Note: the PDK is modified. The flow below ran on ASAP7 with modified .lib files, in which the cells' delays, pin capacitances and power were randomly rescaled. The results are therefore not those of the original ASAP7. The other PDK files (.lef, .gds, wire RC) are unchanged.

`src/rtl/iomem_uart_tx_if.sv`:
```
// Processor data-bus port for the iomem UART transmitter.
interface iomem_uart_tx_if #(
    parameter int XLEN = 32
);
    logic [XLEN-1:0] mem_addr;
    logic [XLEN-1:0] mem_wdata;
    logic [3:0]      mem_wmask;
    logic            mem_rstrb;
    logic [XLEN-1:0] mem_rdata;

    modport master (
        output mem_addr, mem_wdata, mem_wmask, mem_rstrb,
        input  mem_rdata
    );

    modport slave (
        input  mem_addr, mem_wdata, mem_wmask, mem_rstrb,
        output mem_rdata
    );
endinterface

```
`src/rtl/iomem_uart_tx.sv`:
```
// Memory-mapped 8N1 UART transmitter with a one-entry holding register; reads return one cycle after rstrb.
// No bus stall: a write that finds the holding register full is dropped and sets sticky overrun.
module iomem_uart_tx #(
    parameter int XLEN     = 32,
    parameter int BAUD_DIV = 8
) (
    input  logic           clk,
    input  logic           reset,
    iomem_uart_tx_if.slave bus,
    output logic           tx
);
    localparam int             BW        = $clog2(BAUD_DIV) + 1;
    localparam logic [BW-1:0]  BAUD_LAST = BW'(BAUD_DIV - 1);

    typedef enum logic [1:0] {S_IDLE, S_START, S_DATA, S_STOP} state_t;

    state_t          state_q, state_d;
    logic [BW-1:0]   baud_q, baud_d;
    logic [2:0]      bit_q, bit_d;
    logic [7:0]      shift_q, shift_d;
    logic [7:0]      hold_q, hold_d;
    logic            hold_full_q, hold_full_d;
    logic            overrun_q, overrun_d;
    logic            tx_q, tx_d;
    logic [XLEN-1:0] rdata_q, rdata_d;

    logic sel_data, sel_status, wr_data, rd_status;
    logic baud_last, load, accept;
    logic unused_bits;

    assign sel_data   = bus.mem_addr[22] && (bus.mem_addr[21:0] == 22'h8);
    assign sel_status = bus.mem_addr[22] && (bus.mem_addr[21:0] == 22'h10);
    assign wr_data    = sel_data && bus.mem_wmask[0];
    assign rd_status  = bus.mem_rstrb && sel_status;
    assign baud_last  = (baud_q == BAUD_LAST);

    // The shifter drains the holding register from IDLE or at the final STOP cycle,
    // so a write landing on that same edge still finds room.
    assign load   = hold_full_q && ((state_q == S_IDLE) || ((state_q == S_STOP) && baud_last));
    assign accept = wr_data && (!hold_full_q || load);

    assign unused_bits = ^{bus.mem_addr[XLEN-1:23], bus.mem_wdata[XLEN-1:8], bus.mem_wmask[3:1]};

    always_comb begin
        state_d = state_q;
        baud_d  = baud_q + 1'b1;
        bit_d   = bit_q;
        shift_d = shift_q;
        case (state_q)
            S_IDLE: begin
                baud_d = '0;
                if (load) begin
                    shift_d = hold_q;
                    state_d = S_START;
                end
            end
            S_START: begin
                if (baud_last) begin
                    baud_d  = '0;
                    bit_d   = '0;
                    state_d = S_DATA;
                end
            end
            S_DATA: begin
                if (baud_last) begin
                    baud_d  = '0;
                    shift_d = {1'b0, shift_q[7:1]};
                    if (bit_q == 3'd7) begin
                        state_d = S_STOP;
                    end else begin
                        bit_d = bit_q + 3'd1;
                    end
                end
            end
            S_STOP: begin
                if (baud_last) begin
                    baud_d = '0;
                    if (load) begin
                        shift_d = hold_q;
                        state_d = S_START;
                    end else begin
                        state_d = S_IDLE;
                    end
                end
            end
            default: begin
                baud_d  = '0;
                state_d = S_IDLE;
            end
        endcase

        // tx follows the next state so the line is a clean flop output.
        case (state_d)
            S_START: tx_d = 1'b0;
            S_DATA:  tx_d = shift_d[0];
            default: tx_d = 1'b1;
        endcase
    end

    always_comb begin
        hold_d      = hold_q;
        hold_full_d = hold_full_q;
        overrun_d   = overrun_q;
        rdata_d     = rdata_q;

        if (accept) begin
            hold_d      = bus.mem_wdata[7:0];
            hold_full_d = 1'b1;
        end else if (load) begin
            hold_full_d = 1'b0;
        end

        if (wr_data && !accept) begin
            overrun_d = 1'b1;
        end else if (rd_status) begin
            overrun_d = 1'b0;
        end

        if (bus.mem_rstrb) begin
            rdata_d = '0;
            if (sel_status) begin
                rdata_d[2:0] = {overrun_q, hold_full_q, (state_q != S_IDLE)};
            end
        end
    end

    always_ff @(posedge clk) begin
        if (reset) begin
            state_q     <= S_IDLE;
            baud_q      <= '0;
            bit_q       <= '0;
            shift_q     <= '0;
            hold_q      <= '0;
            hold_full_q <= 1'b0;
            overrun_q   <= 1'b0;
            tx_q        <= 1'b1;
            rdata_q     <= '0;
        end else begin
            state_q     <= state_d;
            baud_q      <= baud_d;
            bit_q       <= bit_d;
            shift_q     <= shift_d;
            hold_q      <= hold_d;
            hold_full_q <= hold_full_d;
            overrun_q   <= overrun_d;
            tx_q        <= tx_d;
            rdata_q     <= rdata_d;
        end
    end

    assign tx            = tx_q;
    assign bus.mem_rdata = rdata_q;
endmodule

```
`src/flat_wrapper.sv`:
```
// flat-port wrapper written by rule: the top's interface ports become plain ports
module iomem_uart_tx_flat 
#(
    parameter int XLEN     = 32,
    parameter int BAUD_DIV = 8
)
  (clk, reset, tx, bus_mem_addr, bus_mem_wdata, bus_mem_wmask, bus_mem_rstrb, bus_mem_rdata);
  iomem_uart_tx_if #(.XLEN(XLEN)) bus_i ();
  input  logic clk;
  input  logic reset;
  output logic tx;
  input wire logic [$bits(bus_i.mem_addr)-1:0] bus_mem_addr;
  input wire logic [$bits(bus_i.mem_wdata)-1:0] bus_mem_wdata;
  input wire logic [$bits(bus_i.mem_wmask)-1:0] bus_mem_wmask;
  input wire logic [$bits(bus_i.mem_rstrb)-1:0] bus_mem_rstrb;
  output wire logic [$bits(bus_i.mem_rdata)-1:0] bus_mem_rdata;
  assign bus_i.mem_addr = bus_mem_addr;
  assign bus_i.mem_wdata = bus_mem_wdata;
  assign bus_i.mem_wmask = bus_mem_wmask;
  assign bus_i.mem_rstrb = bus_mem_rstrb;
  assign bus_mem_rdata = bus_i.mem_rdata;
  iomem_uart_tx #(.XLEN(XLEN), .BAUD_DIV(BAUD_DIV)) u_core (.clk(clk), .reset(reset), .bus(bus_i), .tx(tx));
endmodule
```
`config.mk`:
```
export PLATFORM = asap7
export DESIGN_NAME = iomem_uart_tx_flat
export DESIGN_NICKNAME = d
export VERILOG_FILES = /design/src/rtl/iomem_uart_tx_if.sv /design/src/rtl/iomem_uart_tx.sv /design/src/flat_wrapper.sv
export SDC_FILE = /design/constraint.sdc
export NUM_CORES = 1
export LEC_CHECK = 0
export BC_NLDM_LIB_FILES = /design/modified/asap7sc7p5t_AO_RVT_FF_nldm_211120.lib /design/modified/asap7sc7p5t_INVBUF_RVT_FF_nldm_220122.lib /design/modified/asap7sc7p5t_OA_RVT_FF_nldm_211120.lib /design/modified/asap7sc7p5t_SIMPLE_RVT_FF_nldm_211120.lib /design/modified/asap7sc7p5t_SEQ_RVT_FF_nldm_220123.lib
export BUFFER_PORTS_ARGS = -buffer_cell BUFx2_ASAP7_75t_R
export CAP_MARGIN = 25
export CORE_MARGIN = 1
export CORE_UTILIZATION = 46
export CORNER = BC
export DETAILED_ROUTE_END_ITERATION = 16
export GPL_TIMING_DRIVEN = 1
export HOLD_SLACK_MARGIN = 12.0
export PLACE_DENSITY = 0.93
export SLEW_MARGIN = 0
export SYNTH_ARGS = -nofsm -noshare
export SYNTH_HDL_FRONTEND = slang
export SYNTH_SLANG_ARGS = --single-unit
```
`constraint.sdc`:
```
# times in ps, capacitances in fF
create_clock -name clk -period 250 [get_ports clk]
set_clock_uncertainty 15 [all_clocks]
set_input_delay 50 -clock clk [delete_from_list [all_inputs] [get_ports clk]]
set_output_delay 50 -clock clk [all_outputs]
set_load 5 [all_outputs]
```
`asap7_excerpts/config.mk`:
```
# Some lines of asap7/config.mk
# A value set with ?= is a default, which the design's own settings replace.
export DONT_USE_CELLS          = *x1p*_ASAP7* *xp*_ASAP7*
export DONT_USE_CELLS          += SDF* ICG*
export IO_PLACER_H             ?= M4
export IO_PLACER_V             ?= M5
export MIN_ROUTING_LAYER       ?= M2
export MIN_CLK_ROUTING_LAYER   ?= M4
export MAX_ROUTING_LAYER       ?= M7
```
`asap7_excerpts/tech.lef`:
```
# Some lines of asap7/lef/asap7_tech_1x_201209.lef
LAYER M2
  TYPE ROUTING ;
  DIRECTION HORIZONTAL ;
  WIDTH 0.018 ;
  PITCH 0.045 0.036 ;
END M2
LAYER M3
  TYPE ROUTING ;
  DIRECTION VERTICAL ;
  PITCH 0.036 ;
  WIDTH 0.018 ;
END M3
LAYER M4
  TYPE ROUTING ;
  DIRECTION HORIZONTAL ;
  PITCH 0.048 ;
  WIDTH 0.024 ;
END M4
LAYER M5
  TYPE ROUTING ;
  DIRECTION VERTICAL ;
  PITCH 0.048 ;
  WIDTH 0.024 ;
END M5
LAYER M6
  TYPE ROUTING ;
  DIRECTION HORIZONTAL ;
  PITCH 0.064 ;
  WIDTH 0.032 ;
END M6
LAYER M7
  TYPE ROUTING ;
  DIRECTION VERTICAL ;
  PITCH 0.064 ;
  WIDTH 0.032 ;
  TYPE ROUTING ;
  DIRECTION VERTICAL ;
END M7
# Some lines of asap7/lef/asap7sc7p5t_28_R_1x_220121a.lef
SITE asap7sc7p5t
  CLASS CORE ;
  SIZE 0.054 BY 0.270 ;
END asap7sc7p5t
```
`asap7_excerpts/setRC.tcl`:
```
# Some lines of asap7/setRC.tcl
# Resistance in kohm and capacitance in fF, per um of wire. Final timing uses extracted values instead.
set_layer_rc -layer M2 -resistance 4.62311E-02 -capacitance 1.84542E-01
set_layer_rc -layer M3 -resistance 3.63251E-02 -capacitance 1.53955E-01
set_layer_rc -layer M4 -resistance 2.03083E-02 -capacitance 1.89434E-01
set_layer_rc -layer M5 -resistance 1.93005E-02 -capacitance 1.71593E-01
set_layer_rc -layer M6 -resistance 1.18619E-02 -capacitance 1.76146E-01
set_layer_rc -layer M7 -resistance 1.25311E-02 -capacitance 1.47030E-01
set_wire_rc -signal -resistance 3.23151E-02 -capacitance 1.73323E-01
set_wire_rc -clock -resistance 5.13971E-02 -capacitance 1.44549E-01
```
`asap7_excerpts/modified/cells.lib`:
```
/* modified .lib (not the original values) */
/* Excerpt of the modified library that the flow read. It holds, for a selection of cell families,
   the type with the most instances after synthesis (run 1). It also covers part of the worst setup
   path after synthesis (run 1). Some of that path's arcs have their delay table, with only the
   index points near the path's slews and loads. Of an arc's conditions, only those that set its
   delay on the path are kept. The other tables are samples, cut to their first index points. All
   files have the units and conditions of the first. Other cells, attributes and tables are omitted.
   */
/* /design/modified/asap7sc7p5t_AO_RVT_FF_nldm_211120.lib (modified) */
library (asap7sc7p5t_AO_RVT_FF_nldm_211120) {
  delay_model : table_lookup;
  capacitive_load_unit (1,ff);
  leakage_power_unit : "1pW";
  time_unit : "1ps";
  voltage_unit : "1V";
  nom_voltage : 0.77;
  lu_table_template (delay_template_7x7_x1) {
    variable_1 : input_net_transition;
    variable_2 : total_output_net_capacitance;
  }
  cell (AO21x1_ASAP7_75t_R) {
    area : 0.08748;
    leakage_power () {
      value : 136.145;
    }
    pin (Y) {
      direction : output;
      function : "(A1 * A2) + (B)";
      timing () {
        related_pin : "A2";
        timing_sense : positive_unate;
        timing_type : combinational;
        cell_rise (delay_template_7x7_x1) {
          index_1 ("5, 10, 20");
          index_2 ("0.72, 1.44, 2.88");
          values ( \
            "13.01, 15.3939, 19.6642", \
            "14.4617, 16.8423, 21.1169", \
            "16.7405, 19.1794, 23.4841" \
          );
        }
      }
    }
    pin (A1) {
      direction : input;
      capacitance : 0.694409;
    }
    pin (A2) {
      direction : input;
      capacitance : 0.710274;
    }
    pin (B) {
      direction : input;
      capacitance : 0.710599;
    }
  }
}
/* /design/modified/asap7sc7p5t_INVBUF_RVT_FF_nldm_220122.lib (modified) */
library (asap7sc7p5t_INVBUF_RVT_FF_nldm_211120) {
  lu_table_template (delay_template_7x7_x1) {
    variable_1 : input_net_transition;
    variable_2 : total_output_net_capacitance;
  }
  power_lut_template (power_template_7x7_x1) {
    variable_1 : input_transition_time;
    variable_2 : total_output_net_capacitance;
  }
  cell (BUFx2_ASAP7_75t_R) {
    area : 0.0729;
    leakage_power () {
      value : 113.072;
    }
    pin (Y) {
      direction : output;
      function : "A";
      internal_power () {
        related_pin : "A";
        rise_power (power_template_7x7_x1) {
          index_1 ("5, 10, 20");
          index_2 ("1.44, 2.88");
          values ( \
            "0.254597, 0.266216", \
            "0.246976, 0.257093", \
            "0.240506, 0.247574" \
          );
        }
      }
    }
    pin (A) {
      direction : input;
      capacitance : 0.68668;
    }
  }
  cell (BUFx3_ASAP7_75t_R) {
    area : 0.08748;
    pin (Y) {
      direction : output;
      function : "A";
      timing () {
        related_pin : "A";
        timing_sense : positive_unate;
        timing_type : combinational;
        cell_rise (delay_template_7x7_x1) {
          index_1 ("20, 40");
          index_2 ("2.88, 5.76, 11.52");
          values ( \
            "15.0457, 17.5392, 22.0663", \
            "18.1705, 20.692, 25.2985" \
          );
        }
      }
    }
    pin (A) {
      direction : input;
      capacitance : 0.82528;
    }
  }
  cell (INVx1_ASAP7_75t_R) {
    area : 0.04374;
    leakage_power () {
      value : 78.9312;
    }
    pin (Y) {
      direction : output;
      function : "!A";
      timing () {
        related_pin : "A";
        timing_sense : negative_unate;
        timing_type : combinational;
        cell_rise (delay_template_7x7_x1) {
          index_1 ("5, 10");
          index_2 ("0.72, 1.44, 2.88");
          values ( \
            "4.16993, 5.75549, 8.86027", \
            "5.35659, 7.10565, 10.1964" \
          );
        }
      }
    }
    pin (A) {
      direction : input;
      capacitance : 0.895668;
    }
  }
}
/* /design/modified/asap7sc7p5t_OA_RVT_FF_nldm_211120.lib (modified) */
library (asap7sc7p5t_OA_RVT_FF_nldm_211120) {
  lu_table_template (delay_template_7x7_x1) {
    variable_1 : input_net_transition;
    variable_2 : total_output_net_capacitance;
  }
  power_lut_template (power_template_7x7_x1) {
    variable_1 : input_transition_time;
    variable_2 : total_output_net_capacitance;
  }
  cell (OA211x2_ASAP7_75t_R) {
    area : 0.11664;
    leakage_power () {
      value : 193.371;
    }
    pin (Y) {
      direction : output;
      function : "(A1 * B * C) + (A2 * B * C)";
      timing () {
        related_pin : "B";
        timing_sense : positive_unate;
        timing_type : combinational;
        when : "(A1 * !A2 * C)";
        cell_rise (delay_template_7x7_x1) {
          index_1 ("5, 10, 20");
          index_2 ("1.44, 2.88");
          values ( \
            "24.3821, 27.888", \
            "25.6257, 29.1305", \
            "28.2306, 31.736" \
          );
        }
      }
      internal_power () {
        related_pin : "C";
        when : "(!A1 * A2 * B)";
        rise_power (power_template_7x7_x1) {
          index_1 ("5, 10");
          index_2 ("1.44, 2.88");
          values ( \
            "0.312014, 0.32017", \
            "0.30912, 0.317001" \
          );
        }
      }
    }
    pin (A1) {
      direction : input;
      capacitance : 0.708927;
    }
    pin (A2) {
      direction : input;
      capacitance : 0.747249;
    }
    pin (B) {
      direction : input;
      capacitance : 0.572492;
    }
    pin (C) {
      direction : input;
      capacitance : 0.585912;
    }
  }
}
/* /design/modified/asap7sc7p5t_SIMPLE_RVT_FF_nldm_211120.lib (modified) */
library (asap7sc7p5t_SIMPLE_RVT_FF_nldm_250407) {
  lu_table_template (delay_template_7x7) {
    variable_1 : input_net_transition;
    variable_2 : total_output_net_capacitance;
  }
  cell (AND3x1_ASAP7_75t_R) {
    area : 0.08748;
    cell_leakage_power : 139.927;
    leakage_power () {
      value : 139.927;
    }
    pin (Y) {
      direction : output;
      function : "(A * B * C)";
    }
    pin (A) {
      direction : input;
      capacitance : 0.666388;
    }
    pin (B) {
      direction : input;
      capacitance : 0.624696;
    }
    pin (C) {
      direction : input;
      capacitance : 0.658325;
    }
  }
  cell (AND4x1_ASAP7_75t_R) {
    area : 0.10206;
    pin (Y) {
      direction : output;
      function : "(A * B * C * D)";
      timing () {
        related_pin : "C";
        timing_sense : positive_unate;
        timing_type : combinational;
        cell_rise (delay_template_7x7) {
          index_1 ("5, 10");
          index_2 ("1.44, 2.88, 5.76, 11.52");
          values ( \
            "20.4967, 24.6136, 31.7447, 44.9531", \
            "21.1378, 25.2463, 32.3838, 45.5869" \
          );
        }
      }
    }
    pin (A) {
      direction : input;
      capacitance : 0.670742;
    }
    pin (B) {
      direction : input;
      capacitance : 0.626136;
    }
    pin (C) {
      direction : input;
      capacitance : 0.624353;
    }
    pin (D) {
      direction : input;
      capacitance : 0.642657;
    }
  }
  cell (NAND2x1_ASAP7_75t_R) {
    area : 0.08748;
    cell_leakage_power : 119.027;
    leakage_power () {
      value : 119.027;
    }
    pin (Y) {
      direction : output;
      function : "(!A) + (!B)";
      timing () {
        related_pin : "A";
        timing_sense : negative_unate;
        timing_type : combinational;
        cell_rise (delay_template_7x7) {
          index_1 ("5, 10");
          index_2 ("0.72, 1.44");
          values ( \
            "8.37534, 10.5378", \
            "10.1455, 12.3209" \
          );
        }
      }
    }
    pin (A) {
      direction : input;
      capacitance : 1.45662;
    }
    pin (B) {
      direction : input;
      capacitance : 1.45874;
    }
  }
  cell (NOR2x1_ASAP7_75t_R) {
    area : 0.08748;
    cell_leakage_power : 97.2505;
    leakage_power () {
      value : 97.2505;
    }
    pin (Y) {
      direction : output;
      function : "(!A * !B)";
    }
    pin (A) {
      direction : input;
      capacitance : 1.22017;
    }
    pin (B) {
      direction : input;
      capacitance : 1.23669;
    }
  }
  cell (NOR3x1_ASAP7_75t_R) {
    area : 0.16038;
    pin (Y) {
      direction : output;
      function : "(!A * !B * !C)";
      timing () {
        related_pin : "C";
        timing_sense : negative_unate;
        timing_type : combinational;
        cell_rise (delay_template_7x7) {
          index_1 ("5, 10, 20, 40");
          index_2 ("0.72, 1.44");
          values ( \
            "6.61958, 8.08442", \
            "7.48532, 8.96488", \
            "8.63436, 10.2681", \
            "10.0907, 11.9488" \
          );
        }
      }
    }
    pin (A) {
      direction : input;
      capacitance : 1.60746;
    }
    pin (B) {
      direction : input;
      capacitance : 1.56407;
    }
    pin (C) {
      direction : input;
      capacitance : 1.52006;
    }
  }
  cell (OR3x1_ASAP7_75t_R) {
    area : 0.08748;
    cell_leakage_power : 119.403;
    leakage_power () {
      value : 119.403;
    }
    pin (Y) {
      direction : output;
      function : "(A) + (B) + (C)";
    }
    pin (A) {
      direction : input;
      capacitance : 0.62101;
    }
    pin (B) {
      direction : input;
      capacitance : 0.582528;
    }
    pin (C) {
      direction : input;
      capacitance : 0.613955;
    }
  }
  cell (OR4x1_ASAP7_75t_R) {
    area : 0.10206;
    pin (Y) {
      direction : output;
      function : "(A) + (B) + (C) + (D)";
      timing () {
        related_pin : "D";
        timing_sense : positive_unate;
        timing_type : combinational;
        cell_fall (delay_template_7x7) {
          index_1 ("5, 10");
          index_2 ("0.72, 1.44, 2.88");
          values ( \
            "22.6749, 25.236, 29.4253", \
            "23.3824, 25.9417, 30.1265" \
          );
        }
      }
    }
    pin (A) {
      direction : input;
      capacitance : 0.624084;
    }
    pin (B) {
      direction : input;
      capacitance : 0.582963;
    }
    pin (C) {
      direction : input;
      capacitance : 0.581717;
    }
    pin (D) {
      direction : input;
      capacitance : 0.598921;
    }
  }
  cell (TIELOx1_ASAP7_75t_R) {
    area : 0.04374;
    cell_leakage_power : 1.78769;
    leakage_power () {
      value : 1.78769;
    }
    pin (L) {
      direction : output;
      function : "0";
    }
  }
  cell (XOR2x2_ASAP7_75t_R) {
    area : 0.16038;
    cell_leakage_power : 269.701;
    leakage_power () {
      value : 269.701;
    }
    pin (Y) {
      direction : output;
      function : "(A * !B) + (!A * B)";
      timing () {
        related_pin : "A";
        timing_sense : non_unate;
        timing_type : combinational;
        cell_rise (delay_template_7x7) {
          index_1 ("5, 10, 20");
          index_2 ("1.44, 2.88");
          values ( \
            "18.0726, 20.0952", \
            "19.2206, 21.2465", \
            "21.2171, 23.2447" \
          );
        }
      }
    }
    pin (A) {
      direction : input;
      capacitance : 1.09541;
    }
    pin (B) {
      direction : input;
      capacitance : 1.18991;
    }
  }
}
/* /design/modified/asap7sc7p5t_SEQ_RVT_FF_nldm_220123.lib (modified) */
library (asap7sc7p5t_SEQ_RVT_FF_nldm_220123) {
  lu_table_template (delay_template_7x7) {
    variable_1 : input_net_transition;
    variable_2 : total_output_net_capacitance;
  }
  power_lut_template (passive_power_template_7x1) {
    variable_1 : input_transition_time;
  }
  cell (DFFHQNx1_ASAP7_75t_R) {
    area : 0.2916;
    leakage_power () {
      value : 299.889;
    }
    pin (QN) {
      direction : output;
      function : "IQN";
      timing () {
        related_pin : "CLK";
        timing_sense : non_unate;
        timing_type : rising_edge;
        cell_rise (delay_template_7x7) {
          index_1 ("5, 10, 20");
          index_2 ("0.72, 1.44, 2.88");
          values ( \
            "28.3541, 31.1524, 35.7276", \
            "29.6754, 32.4402, 37.0206", \
            "31.829, 34.629, 39.2034" \
          );
        }
      }
    }
    pin (CLK) {
      direction : input;
      capacitance : 0.579431;
      internal_power () {
        when : "(!D * !QN)";
        fall_power (passive_power_template_7x1) {
          index_1 ("5, 10, 20");
          values ( \
            "0.773734, 0.767489, 0.76193" \
          );
        }
      }
    }
    pin (D) {
      direction : input;
      capacitance : 0.689698;
    }
    ff (IQN,IQNN) {
      clocked_on : "CLK";
      next_state : "!D";
    }
  }
}
```
The following results are with the modified .lib, not the original.
The excerpt's cells in the synthesized netlist (run 1)
{ "synth_cell_usage": {"columns": ["cell_type", "count", "total_area_um2"], "rows": [
  ["BUFx2", 32, 2.333],
  ["DFFHQNx1", 31, 9.040],
  ["INVx1", 25, 1.094],
  ["AO21x1", 15, 1.312],
  ["OA211x2", 12, 1.400],
  ["AND3x1", 8, 0.700],
  ["NOR2x1", 7, 0.612],
  ["OR3x1", 6, 0.525],
  ["AND4x1", 4, 0.408],
  ["OR4x1", 4, 0.408],
  ["BUFx3", 4, 0.350],
  ["NAND2x1", 3, 0.262],
  ["NOR3x1", 1, 0.160],
  ["XOR2x2", 1, 0.160],
  ["TIELOx1", 1, 0.044],
  ["other types (17)", 48, 5.949],
  ["total", 202, 24.757]
]} }

Slew, load and delay along the worst setup path after synthesis (run 1)
OpenSTA, ideal clock, no wires.
{ "synth_launch": {"kind": "in2reg", "port_arrival_ps": 50.0} }
{ "synth_path_arcs": {"columns": ["cell_type", "pins", "edges", "input_slew_ps", "output_load_fF", "cell_delay_ps", "out_arrival_ps"], "rows": [
  ["OR4x1", "D -> Y", "fall -> fall", 0.0, 2.13, 26.6, 76.6],
  ["NOR3x1", "C -> Y", "fall -> rise", 15.2, 0.62, 7.9, 84.4],
  ["AND4x1", "C -> Y", "rise -> rise", 8.0, 3.82, 27.3, 111.8],
  ["BUFx3", "A -> Y", "rise -> rise", 24.1, 7.17, 19.3, 131.0],
  ["AO21x1", "A2 -> Y", "rise -> rise", 15.2, 0.57, 15.2, 146.2],
  ["OA211x2", "B -> Y", "rise -> rise", 7.5, 0.69, 23.2, 169.4]
]} }
{ "synth_capture": {"t_arrival_ps": 169.4, "required_ps": 222.0, "path_slack_ps": 52.6} }

The following results are with the modified .lib, not the original.
==> results of run 1 <==
[kinds of logic after synthesis]
family / Yosys count
AND/OR/NAND/NOR: 49
AO/OA/AOI/OAI: 56
flip-flops: 31
other: 1
XOR/XNOR: 1
buffers and inverters: 64
[layout by cell type, fill, tap and decap left out, drive strengths merged, types with 6 or more instances in the layout]
cell,synthesis,final
BUF,38,48
TIELO,1,29
OA22,6,6
AO21,16,16
AND3,8,8
OA211,12,12
DFFHQN,31,31
OR3,7,7
NOR2,7,7
OAI22,8,8
INV,26,28
[per-stage QoR]
stage | std cells | setup WS [ps] | hold WS [ps]
6_report | 294 | 33.8 | 18.9
4_1_cts | 294 | 35.4 | 19.1
3_5_place_dp | 286 | 30.9 | 18.6
2_1_floorplan | 230 | 52.6 | 17.3
5_1_grt | 294 | 29.8 | 18.8
3_3_place_gp | 286 | 32.1 | 18.2
[power groups by stage]
stage | Combinational [W] | Clock, W | Sequential, W
after floorplan | 0.0000381 | 0 | 0.000205
after global placement | 0.0000417 | 0 | 0.000205
after detailed placement | 0.0000422 | 0 | 0.000205
after CTS | 0.0000422 | 0.000158 | 0.000196
after global routing | 0.0000441 | 0.000163 | 0.000196
final | 0.0000427 | 0.000157 | 0.000196
[flip-flops by register name, indices dropped and copies added, names as in the netlist]
| register | flops |
|---|---|
| u_core.shift_q | 8 |
| u_core.hold_full_q | 1 |
| u_core.state_q | 2 |
| u_core.baud_q | 4 |
| u_core.bus.mem_rdata | 3 |
| u_core.hold_q | 8 |
| u_core.overrun_q | 1 |
| u_core.tx | 1 |
| u_core.bit_q | 3 |
[final timing paths]
path	endpoint	cells after the start	start
setup / recovery	u_core.hold_q[1]$_SDFFE_PP0P_	4	u_core.state_q[0]$_SDFF_PP0_
hold / removal	u_core.shift_q[7]$_SDFFE_PP0P_	1	u_core.shift_q[7]$_SDFFE_PP0P_
setup reg to reg	u_core.hold_q[1]$_SDFFE_PP0P_	4	u_core.state_q[0]$_SDFF_PP0_
hold reg to reg	u_core.shift_q[7]$_SDFFE_PP0P_	1	u_core.shift_q[7]$_SDFFE_PP0P_
[worst max-delay path, cell delays in order (launching register included)]
cell	delay (ps)
DFFHQNx1	55
AO21x1	26
AO21x1	41
NAND2x2	36
OA211x2	32
[area by class of cell]
| cell class | instances | area, sq um | area share [%] |
|---|---|---|---|
| clock buffer | 6 | 0.685 | 2.41 |
| clock inverter | 2 | 0.146 | 0.512 |
| inverter | 26 | 1.15 | 4.05 |
| multi-input combinational | 106 | 11.5 | 40.6 |
| sequential | 31 | 9.04 | 31.7 |
| tap | 52 | 1.52 | 5.33 |
| tie | 29 | 1.27 | 4.45 |
| timing repair buffer | 42 | 3.12 | 11.0 |
[per-layer routing]
| layer | wire length [microns] | track usage, % | vias to the layer above |
|---|---|---|---|
| M3 | 210 | 12.6 | 127 |
| M5 | 20 | 2.50 | 0 |
| M7 | 0 | 0 | - |
| M1 | - | - | 720 |
| M6 | 0 | 0 | 0 |
| M4 | 72 | 5.30 | 29 |
| M2 | 146 | 11.5 | 883 |
[cells in the mapped netlist (5+ instances only)]
master,instances,area [sq um]
OR3x1,6,0.525
OA211x2,12,1.40
INVx1,25,1.09
BUFx2,32,2.33
AND2x2,5,0.437
OAI21x1,5,0.583
NOR2x1,7,0.612
OAI22x1,8,1.17
DFFHQNx1,31,9.04
AND3x1,8,0.700
AO21x1,15,1.31
OA22x2,6,0.875
==> flow_summary_export.csv, run 1 <==
group,metric,value,unit
status,status,"finished clean",
sta,grt_setup_unrepaired,"no",
sta,fin_crit,216,ps
logic_synthesis,yosys_most_used_dff,"DFFHQNx1",
pwr,power-per-cell-area,13900,nW/um^2
logic_synthesis,synthXorXnorAreaFrac,0.648,%
sta,post-route-period-util,86.5,%
cts,cts_buffers,5,
cts,cts_root_buf,"BUFx2",
cts,cts_resized,0,
pwr,switching_share,28.2,%
place,placed_area,27.6,sq um
floorplan,die_x,9.34,microns
finish,insertedDiodeCount,0,
global_route,grt_pass1_wl,730,microns
pwr,switchingPower,0.000111,W
sta,slew-limit-headroom,73.0,%
critical_path,r2r_setup_slack,34,ps
logic_synthesis,synth_comb_area_leader,"compound AO/OA/AOI/OAI gates",
sta,maxSlewViolCount,0,
finish,drive_above_1_share,36.4,%
logic_synthesis,synth_compound_area_share,26.8,%
finish,fin_nets,312,
sta,setup_viol,0,
critical_path,crit_required,262,ps
cts,cts_max_level,2,
logic_synthesis,synth_seq_area_share,36.5,%
route,ant_nets,0,
finish,area_growth_syn_to_layout,15.0,%
cts,cts_tree,"built",
logic_synthesis,synthesis.area,24.8,sq um
cts,cts_hold_buf,0,
logic_synthesis,yosysUniqueCellTypes,32,
route,post-route-drc-count,0,
critical_path,setup.worst_path.start_class,"register",
floorplan,rows,26,
logic_synthesis,synthSimpleGateAreaFrac,19.2,%
logic_synthesis,synth_fa_ha_area_share,0,%
cts,clk_latency,34,ps
logic_synthesis,yosysWarnings,1,
finish,num-fill-cells,262,
pwr,clockPowerShare,39.6,%
cts,cts_sinks,31,
global_route,grt.total_usage,6.46,%
place,hpwl,369,microns
floorplan,start_util,48.4,%
pwr,finalPower,0.000396,W
floorplan,die-area,87.2,sq um
place,port_buffers,38,
critical_path,path_class,"register to register",
route,firstDrtPassIters,4,
logic_synthesis,async_flop_share,0,%
global_route,gr-total-overflow,0,
sta,setup_tns,0,ps
cts,clkTransAtPathRegs,23,ps
place,gp_congestion,0.527,
route,drt_iter0_drc,41,
cts,cts_buffer_depth,2,
pwr,seq_power_share,49.6,%
route,num_vias,1759,
pwr,intPower,0.000284,W
global_route,grt_max_degree,21,
critical_path,crit_arrival,228,ps
floorplan,die_height,9.34,microns
route,drt_wl_total,450,microns
worst_hold_path,hp-class,"register to register",
pwr,p_comb_share,10.8,%
sta,tightest_slew,86.3,ps
logic_synthesis,ys_ff_latch,31,
sta,hold_viol_final,0,
pwr,p_leak,30.3,nW
cts,post-cts-setup-buffers,0,
global_route,grt_pass1_vias,1755,
sta,fmax,4630,MHz
finish,finalInstanceArea,28.5,sq um
route,viasPerCell,5.98,
critical_path,path_max_fanout,10,
logic_synthesis,synthCells,202,
pwr,peakVddDrop,3.48,mV
floorplan,ios,104,
logic_synthesis,syn_avg_cell_area,0.123,sq um
critical_path,end_kind,"register",
finish,post-route-util,55.6,%
route,wl_per_cell,1.53,microns
floorplan,core,51.2,sq um
run,drv_cap,0,
Note: power is estimated with default switching activity, not from simulation.
==> run 2, diff against run 1 <==
Settings changed: CORE_UTILIZATION 46 to 45, PLACE_DENSITY 0.93 to 0.91, REMOVE_ABC_BUFFERS from default to 1.
The following results are with the modified .lib, not the original.
==> flow_summary_export.csv, run 2 (synthesized netlist as in run 1, its figures left out) <==
group,metric,value,unit
floorplan,ios,104,
finish,post-route-util,53.0,%
floorplan,start_util,46.2,%
place,gp_congestion,0.519,
worst_hold_path,min_path_cells,1,
global_route,gr-total-overflow,0,
floorplan,rows,27,
worst_hold_path,hp-class,"register to register",
cts,cts_max_level,2,
critical_path,r2r-end,"u_core.hold_q[2]$_SDFFE_PP0P_",
sta,slew-limit-headroom,72.8,%
sta,maxSlewViolCount,0,
global_route,grt_max_degree,21,
critical_path,path_max_fanout,10,
finish,fin_cells,296,
route,num_vias,1781,
route,viasPerCell,6.02,
route,firstDrtPassIters,3,
cts,cts_root_buf,"BUFx2",
critical_path,rr_startpoint,"u_core.state_q[0]$_SDFF_PP0_",
sta,grt_setup_unrepaired,"no",
global_route,grt.total_usage,6.50,%
run,drv_cap,0,
cts,cts_hold_buf,0,
finish,final_common_cell,"BUFx2",
finish,drive_above_1_share,36.4,%
finish,fin_nets,312,
cts,cts_resized,0,
sta,post-route-period-util,86.3,%
place,hpwl,360,microns
place,placedCellCount,288,
critical_path,crit_arrival,226,ps
cts,clkTransAtPathRegs,22,ps
critical_path,path_cells,"AO21x1 -> AO21x1 -> NAND2x2 -> OA211x2",
sta,whs,19.0,ps
finish,largestRegisters,"u_core.hold_q (8), u_core.shift_q (8), u_core.baud_q (4)",
route,post-route-drc-count,0,
sta,setup_tns,0,ps
cts,cts_sinks,31,
cts,cts_buffers,5,
route,drt_iter0_drc,30,
critical_path,crit_required,261,ps
critical_path,end_kind,"register",
route,ant_nets,0,
finish,num-fill-cells,276,
sta,tightest_slew,87.1,ps
route,drt_wl_total,450,microns
finish,insertedDiodeCount,0,
sta,fin_crit,216,ps
global_route,grt_pass1_vias,1794,
critical_path,cp.depth,4,
status,status,"finished clean",
finish,area_growth_syn_to_layout,14.6,%
critical_path,r2r_setup_slack,34,ps
cts,post-cts-setup-buffers,0,
cts,cts_tree,"built",
critical_path,setup.worst_path.start_class,"register",
critical_path,reg2regPathDepth,4,
pwr,p_leak,30.0,nW
critical_path,crit_path_frequent_cell,"AO21x1",
floorplan,die_x,9.42,microns
route,wl_per_cell,1.52,microns
worst_hold_path,hold_start,"u_core.shift_q[1]$_SDFFE_PP0P_",
sta,fmax,4630,MHz
global_route,grt_pass1_wl,742,microns
cts,cts_buffer_depth,2,
floorplan,die_height,9.42,microns
critical_path,slowest_delay,55,ps
pwr,power-per-cell-area,13000,nW/um^2
critical_path,cp_slowest_cell,"DFFHQNx1",
sta,setup_viol,0,
finish,final_cell_mix,"BUFx2, DFFHQNx1, TIELOx1",
pwr,peakVddDrop,2.91,mV
critical_path,crit_family,"compound AO/OA/AOI/OAI gates",
place,port_buffers,38,
cts,clk_latency,34,ps
worst_hold_path,holdPathEnd,"u_core.shift_q[1]$_SDFFE_PP0P_",
floorplan,die-area,88.7,sq um
floorplan,core,53.5,sq um
critical_path,path_buf_inv,0,
critical_path,path_class,"register to register",
sta,hold_viol_final,0,
run 2: changes by cell type in the layout (fill, tap and decap cells not counted):
| cell | change |
|---|---|
| BUFx16f | -1 |
| BUFx8 | +1 |
| INVx2 | +1 |
| INVx3 | -1 |
run 2: layout make-up:
type | count | area, sq um | area share [%]
tie cells | 29 | 1.27 | 4.47
flip-flops and latches | 31 | 9.04 | 31.9
multi-input cells | 106 | 11.5 | 40.7
clock buffers | 6 | 0.539 | 1.90
repair buffers | 42 | 3.12 | 11.0
clock inverters | 2 | 0.131 | 0.462
inverters | 26 | 1.15 | 4.06
well taps | 54 | 1.57 | 5.55
run 2: routing by layer:
layer  wire [microns]  vias up  track usage [%]
M1                  -      720                -
M2                156      912             11.7
M3                204      119             12.7
M4                 66       30             4.47
M5                 22        0             2.97
M6                  0        0                0
M7                  0        -                0
run 2: worst max path at each step:
stage                                             from                             to
final                     u_core.state_q[0]$_SDFF_PP0_  u_core.hold_q[2]$_SDFFE_PP0P_
after detailed placement              bus_mem_addr[21]  u_core.hold_q[2]$_SDFFE_PP0P_
after global routing      u_core.state_q[0]$_SDFF_PP0_  u_core.hold_q[2]$_SDFFE_PP0P_
after global placement                bus_mem_addr[21]  u_core.hold_q[0]$_SDFFE_PP0P_
after CTS                 u_core.state_q[0]$_SDFF_PP0_  u_core.hold_q[2]$_SDFFE_PP0P_
after floorplan           u_core.state_q[1]$_SDFF_PP0_  u_core.hold_q[0]$_SDFFE_PP0P_
run 2: stage by stage:
stage	total power, W	setup slack [ps]	instance area (sq um)
floorplan	0.000228	43.0	23.0
global placement	0.000247	29.2	27.7
detailed placement	0.000247	28.6	27.7
CTS	0.000369	35.9	28.4
global route	0.000375	30.3	28.4
finish	0.000368	34.2	28.4
run 2: where the power goes:
group          internal, W  leakage (nW)      switching, W  total (W)
Sequential        0.000197          10.1  0.00000000000900   0.000197
Combinational    0.0000127          19.2         0.0000298  0.0000425
Clock            0.0000541         0.678         0.0000749   0.000129
Total             0.000263          30.0          0.000105   0.000368
